**src/rtl/d7s_pkg.sv**
```systemverilog
// Shared definitions for the 3-digit BCD count / 7-segment display path.
// Digit and packed-value types plus the BCD validity test used on parallel loads.
package d7s_pkg;

    localparam int BCD_DIGITS = 3;

    typedef logic [3:0]  bcd_digit_t;
    typedef logic [11:0] bcd3_t;

    localparam bcd_digit_t DIGIT_MAX = 4'd9;

    // True when every nibble of the packed value is a legal decimal digit.
    function automatic logic is_valid_bcd(bcd3_t v);
        for (int i = 0; i < BCD_DIGITS; i++) begin
            if (v[4*i +: 4] > DIGIT_MAX) return 1'b0;
        end
        return 1'b1;
    endfunction

endpackage

```
**src/rtl/bcd_digit.sv**
```systemverilog
// One decade cell of the ripple chain: computes the digit's next value for an
// increment or decrement and reports carry (limit->0) or borrow (0->limit).
module bcd_digit
    import d7s_pkg::*;
(
    input  bcd_digit_t d,
    input  logic       inc,
    input  logic       dec,
    input  bcd_digit_t limit,
    output bcd_digit_t q,
    output logic       carry,
    output logic       borrow
);

    always_comb begin
        // NOTE: every output gets a default first, so no branch can leave one unassigned and infer a latch.
        q      = d;
        carry  = 1'b0;
        borrow = 1'b0;
        if (inc) begin
            if (d >= limit) begin
                q     = '0;
                carry = 1'b1;
            end else begin
                q = d + bcd_digit_t'(1);
            end
        end else if (dec) begin
            if (d == '0) begin
                q      = limit;
                borrow = 1'b1;
            end else begin
                q = d - bcd_digit_t'(1);
            end
        end
    end

endmodule

```
**src/rtl/bcd_counter_3d.sv**
```systemverilog
// 3-digit BCD up/down counter with prescaler, sync clear and checked parallel load.
// Owns the count shown by the downstream multiplexed 7-segment scanner.
module bcd_counter_3d
    import d7s_pkg::*;
#(
    parameter int    TICK_DIV = 10_000_000,
    parameter bcd3_t MAX_BCD  = 12'h999
) (
    input  logic        clk,
    input  logic        rst_n,
    input  logic        en,
    input  logic        up_dn,
    input  logic        clr,
    input  logic        load,
    input  logic [11:0] load_val,
    output logic [11:0] bcd,
    output logic        tick,
    output logic        wrap,
    output logic        load_err
);

    localparam int            PW       = (TICK_DIV > 1) ? $clog2(TICK_DIV) : 1;
    localparam logic [PW-1:0] PRE_LAST = PW'(TICK_DIV - 1);

    logic [PW-1:0]       presc;
    logic                step;
    logic                load_ok;
    logic                at_limit;
    bcd3_t               chain_q;
    bcd3_t               next_bcd;
    logic [BCD_DIGITS:0] inc_c;
    logic [BCD_DIGITS:0] dec_c;

    assign inc_c[0] = up_dn;
    assign dec_c[0] = ~up_dn;

    for (genvar i = 0; i < BCD_DIGITS; i++) begin : g_digit
        bcd_digit u_digit (
            .d      (bcd[4*i +: 4]),
            .inc    (inc_c[i]),
            .dec    (dec_c[i]),
            .limit  (DIGIT_MAX),
            .q      (chain_q[4*i +: 4]),
            .carry  (inc_c[i+1]),
            .borrow (dec_c[i+1])
        );
    end

    // The wrap limit may sit below 999, so up-wrap compares against MAX_BCD as well as chain overflow.
    assign at_limit = up_dn ? ((bcd == MAX_BCD) || inc_c[BCD_DIGITS]) : dec_c[BCD_DIGITS];
    assign next_bcd = at_limit ? (up_dn ? bcd3_t'(0) : MAX_BCD) : chain_q;
    assign step     = en && (presc == PRE_LAST);
    assign load_ok  = is_valid_bcd(load_val) && (load_val <= MAX_BCD);

    always_ff @(posedge clk or negedge rst_n) begin
        if (!rst_n) begin
            bcd      <= '0;
            presc    <= '0;
            tick     <= 1'b0;
            wrap     <= 1'b0;
            load_err <= 1'b0;
        end else begin
            // NOTE: non-blocking throughout, so every branch reads pre-edge state regardless of statement order.
            tick     <= 1'b0;
            wrap     <= 1'b0;
            load_err <= 1'b0;
            if (clr) begin
                bcd   <= '0;
                presc <= '0;
            end else if (load && load_ok) begin
                bcd   <= load_val;
                presc <= '0;
            end else begin
                load_err <= load;
                if (step) begin
                    presc <= '0;
                    bcd   <= next_bcd;
                    tick  <= 1'b1;
                    wrap  <= at_limit;
                end else if (en) begin
                    presc <= presc + PW'(1);
                end
            end
        end
    end

endmodule

```
**config.mk**
```make
export PLATFORM = ihp-sg13g2
export DESIGN_NAME = bcd_counter_3d
export DESIGN_NICKNAME = d
export VERILOG_FILES = /design/src/rtl/d7s_pkg.sv /design/src/rtl/bcd_digit.sv /design/src/rtl/bcd_counter_3d.sv
export SDC_FILE = /design/constraint.sdc
export NUM_CORES = 1
export LEC_CHECK = 0
export ABC_AREA = 0
export ABC_CLOCK_PERIOD_IN_PS = 1200
export BUFFER_PORTS_ARGS = -buffer_cell sg13g2_buf_2
export CAP_MARGIN = 20
export CORE_MARGIN = 24
export CORE_UTILIZATION = 25
export DETAILED_ROUTE_END_ITERATION = 7
export PLACE_DENSITY = 0.45
export SLEW_MARGIN = 10
export SYNTH_ARGS = -nofsm -noshare
export SYNTH_HDL_FRONTEND = slang
export SYNTH_SLANG_ARGS = --single-unit
```
**constraint.sdc**
```tcl
create_clock -name clk -period 1.2 [get_ports clk]
set_input_delay 0.24 -clock clk [delete_from_list [all_inputs] [get_ports clk]]
set_output_delay 0.24 -clock clk [all_outputs]
set_load 0.01 [all_outputs]
```
==> qor.txt <==
H-tree lvl count: 3
CTS tree: done
largest net degree at the start of global routing: 9
FP Rows: 35
Leak: 743 nW
Vias: 2670
Layout Utilization: 0.347
post-synthesis cell type count: 34
Net Switching: 575 uW
Sw Ratio: 0.198
Tcrit/Tclk final: 1.03
drt first pass iters: 5
crit start category: register
total power: 2.90 mW
Slew HR: 0.846
wire per inst: 23.3 um
number of global-route vias before repair: 2757
Ports: 33
CP peak stage delay: 0.20 ns
GRT Residual Overflow: 0
skew final: 0.00946 ns
Req. time, crit path: 1.29 ns
drt total wl: 11.1 mm
post-synthesis sequential area ratio: 0.419
placed cell area: 5700 um2
DR top layer: Metal4
Port Buffers: 32
flops & latches, synth: 39
Peak VDD IR: 3.42 mV
DP HPWL: 8.89 mm
mapped cell area: 4560 um2
final setup vio count: 17
worst path cell trace: nor2b_1 -> nand4_1 -> buf_4 -> nor4_2 -> a21oi_2 -> or2_1 -> o21ai_1
status: complete, but fails checks
clock power share: 0.222
Area contributors post-synth: dfrbpq_1 (42%), nor2_1 (7.6%), xnor2_1 (5.7%)
Seq pwr share: 0.631
initial antenna violation count: 0
Yosys warning total: 1
Worst Slack Setup Final: -0.0350 ns
Logic pwr share: 0.147
# nets final: 493
Syn Nets: 329
final max-slew violation count: 0
Routed Antenna Nets: 0
chip height: 183 um
number of vias per cell: 5.57
crit path DAT: 1.32 ns
largest family of logic cells by synthesized area: simple AND/OR/NAND/NOR gates
Int Power: 2.32 mW
Metal4 wire length: 222 um
global-route wire length before repair: 17.2 mm
GRT Util Overall: 0.0448
Tmin final: 1.24 ns
syn avg cell area: 14.6 um2
Die X: 183 um
Metal3 WL: 4.82 mm
Crit. End Element: register
CP max stage cell: dfrbpq_2
Worst-path clk slew: 0.04 ns
CTS Hold Bufs: 0
die area: 33500 um2
worst slack at placement: -0.175 ns
worst min path class: in2reg
mux cell area share after synthesis: 0.0123
Max Fanout on Critical Path: 4
CTS buffer count: 9
wl on Metal2: 6.09 mm
area grow syn2layout: 36.0%
Clock Path Buffers: 2
CTS Root Cell: buf_4
Antenna Cells: 0
Post-synth top flop: dfrbpq_1
XOR/XNOR Fraction of Synth Area: 0.0860
Starting Density: 0.255
CP Class: reg2reg
number of max-fanout violations in the final report: 0
worst skew pair latency: 0.23 ns
compound-gate portion of the synthesized area: 0.107
Placer Congestion: 0.500
cell taking the most area after synthesis: dfrbpq_1
simple-gate area share of the yosys netlist: 0.346
Peak Freq: 0.810 GHz
share of post-route cells with drive strength above 1: 0.225
unrepaired setup endpoints after global routing: yes
violated checks: setup timing
Remaining DRCs: 0
core area: 17800 um2
# Taps: 0
post-route cell area: 6190 um2
number of fill cells: 1237
worst slew pin tran: 0.386 ns
Fin. Hold Viols: 0
Sink Count: 39
max-cap check violation count: 0
Synth top area share: 0.419
PD cells: 468 nW/um2
drt initial violations: 108
Post-Syn Instances: 311
==> power groups by stage <==
| stage | combinational, mW | sequential [mW] | clock, mW |
|---|---|---|---|
| final | 0.425 | 1.83 | 0.643 |
| after global routing | 0.471 | 1.83 | 0.731 |
| after CTS | 0.425 | 1.83 | 0.677 |
| after detailed placement | 0.415 | 1.85 | 0 |
| after global placement | 0.418 | 1.85 | 0 |
| after floorplan | 0.197 | 1.87 | 0 |
==> path summary, 6_finish.rpt <==
path	from	to	cells after the start	slack [ns]
hold / removal	load	load_err	2	0.22
hold reg to reg	bcd[8]	bcd[8]	2	0.33
setup / recovery	presc[12]	bcd[11]	7	-0.04
min in group asynchronous	rst_n	presc[21]	1	0.26
setup reg to reg	presc[12]	bcd[11]	7	-0.04
max in group asynchronous	rst_n	bcd[0]	2	0.63
==> final cells by class <==
class	instances	area, um2	area share
Clock buffer	14	167	0.0269
Multi-Input combinational cell	251	2650	0.428
Timing Repair Buffer	163	1380	0.223
Clock inverter	1	5.44	0.000879
Inverter	11	59.9	0.00967
Sequential cell	39	1930	0.311
==> synthesized netlist by cell type, types with 10 or more instances <==
master     n
nor2_1    48
dfrbpq_1  39
nand2_1   23
o21ai_1   22
nor3_1    20
xnor2_1   18
a21oi_1   14
nand4_1   13
nand3_1   12
inv_1     11
buf_1     10
==> what timing repair did <==
action                     CTS  global route
setup endpoints to repair   29            29
resized for setup           16            19
hold endpoints to repair     0             0
pin swaps                   15            29
setup buffers               10             5
==> cell families (layout without fill, tap and decap cells) <==
logic type,Yosys count,in the layout
AND/OR/NAND/NOR,172,172
multiplexers,3,3
AO/OA/AOI/OAI,49,49
XOR/XNOR,27,27
buffers and inverters,21,189
flip-flops,39,39
==> sequential cells by signal (all words and copies together), names as in the netlist <==
name / flops
bcd: 12
load_err: 1
presc: 24
tick: 1
wrap: 1
==> layer usage <==
layer	global-route usage	up-vias
Metal1	-	1446
Metal2	0.110	1190
Metal3	0.0729	34
Metal4	0	0
Metal5	0	-
==> cells in the final DEF (no fill, tap or decap), drive strengths merged, types with 7 or more instances in the layout <==
cell / netlist / routed
nor3: 21 / 21
nor2: 49 / 49
nor2b: 8 / 8
xor2: 9 / 9
nand3: 12 / 12
inv: 11 / 12
buf: 10 / 177
o21ai: 22 / 22
or2: 10 / 10
nand4: 13 / 13
xnor2: 18 / 18
nor4: 7 / 7
and2: 9 / 9
nand2: 24 / 24
dfrbpq: 39 / 39
a21oi: 15 / 15
==> critical path, delay by kind of cell (launching register included) <==
family                 cells  cell delay, ns
AND/OR/NAND/NOR            4            0.55
AO/OA/AOI/OAI              2            0.23
flip-flops                 1            0.20
buffers and inverters      1            0.12
==> stage by stage <==
| step | hold slack, ns | std cells | setup TNS [ns] |
|---|---|---|---|
| global placement | 0.309 | 449 | -3.95 |
| CTS | 0.192 | 474 | -0.453 |
| finish | 0.219 | 479 | -0.350 |
| detailed placement | 0.320 | 449 | -4.28 |
| floorplan | 0.293 | 311 | -0.269 |
| global route | 0.198 | 479 | -2.73 |
No activity file was read; power rests on OpenSTA's default activity.
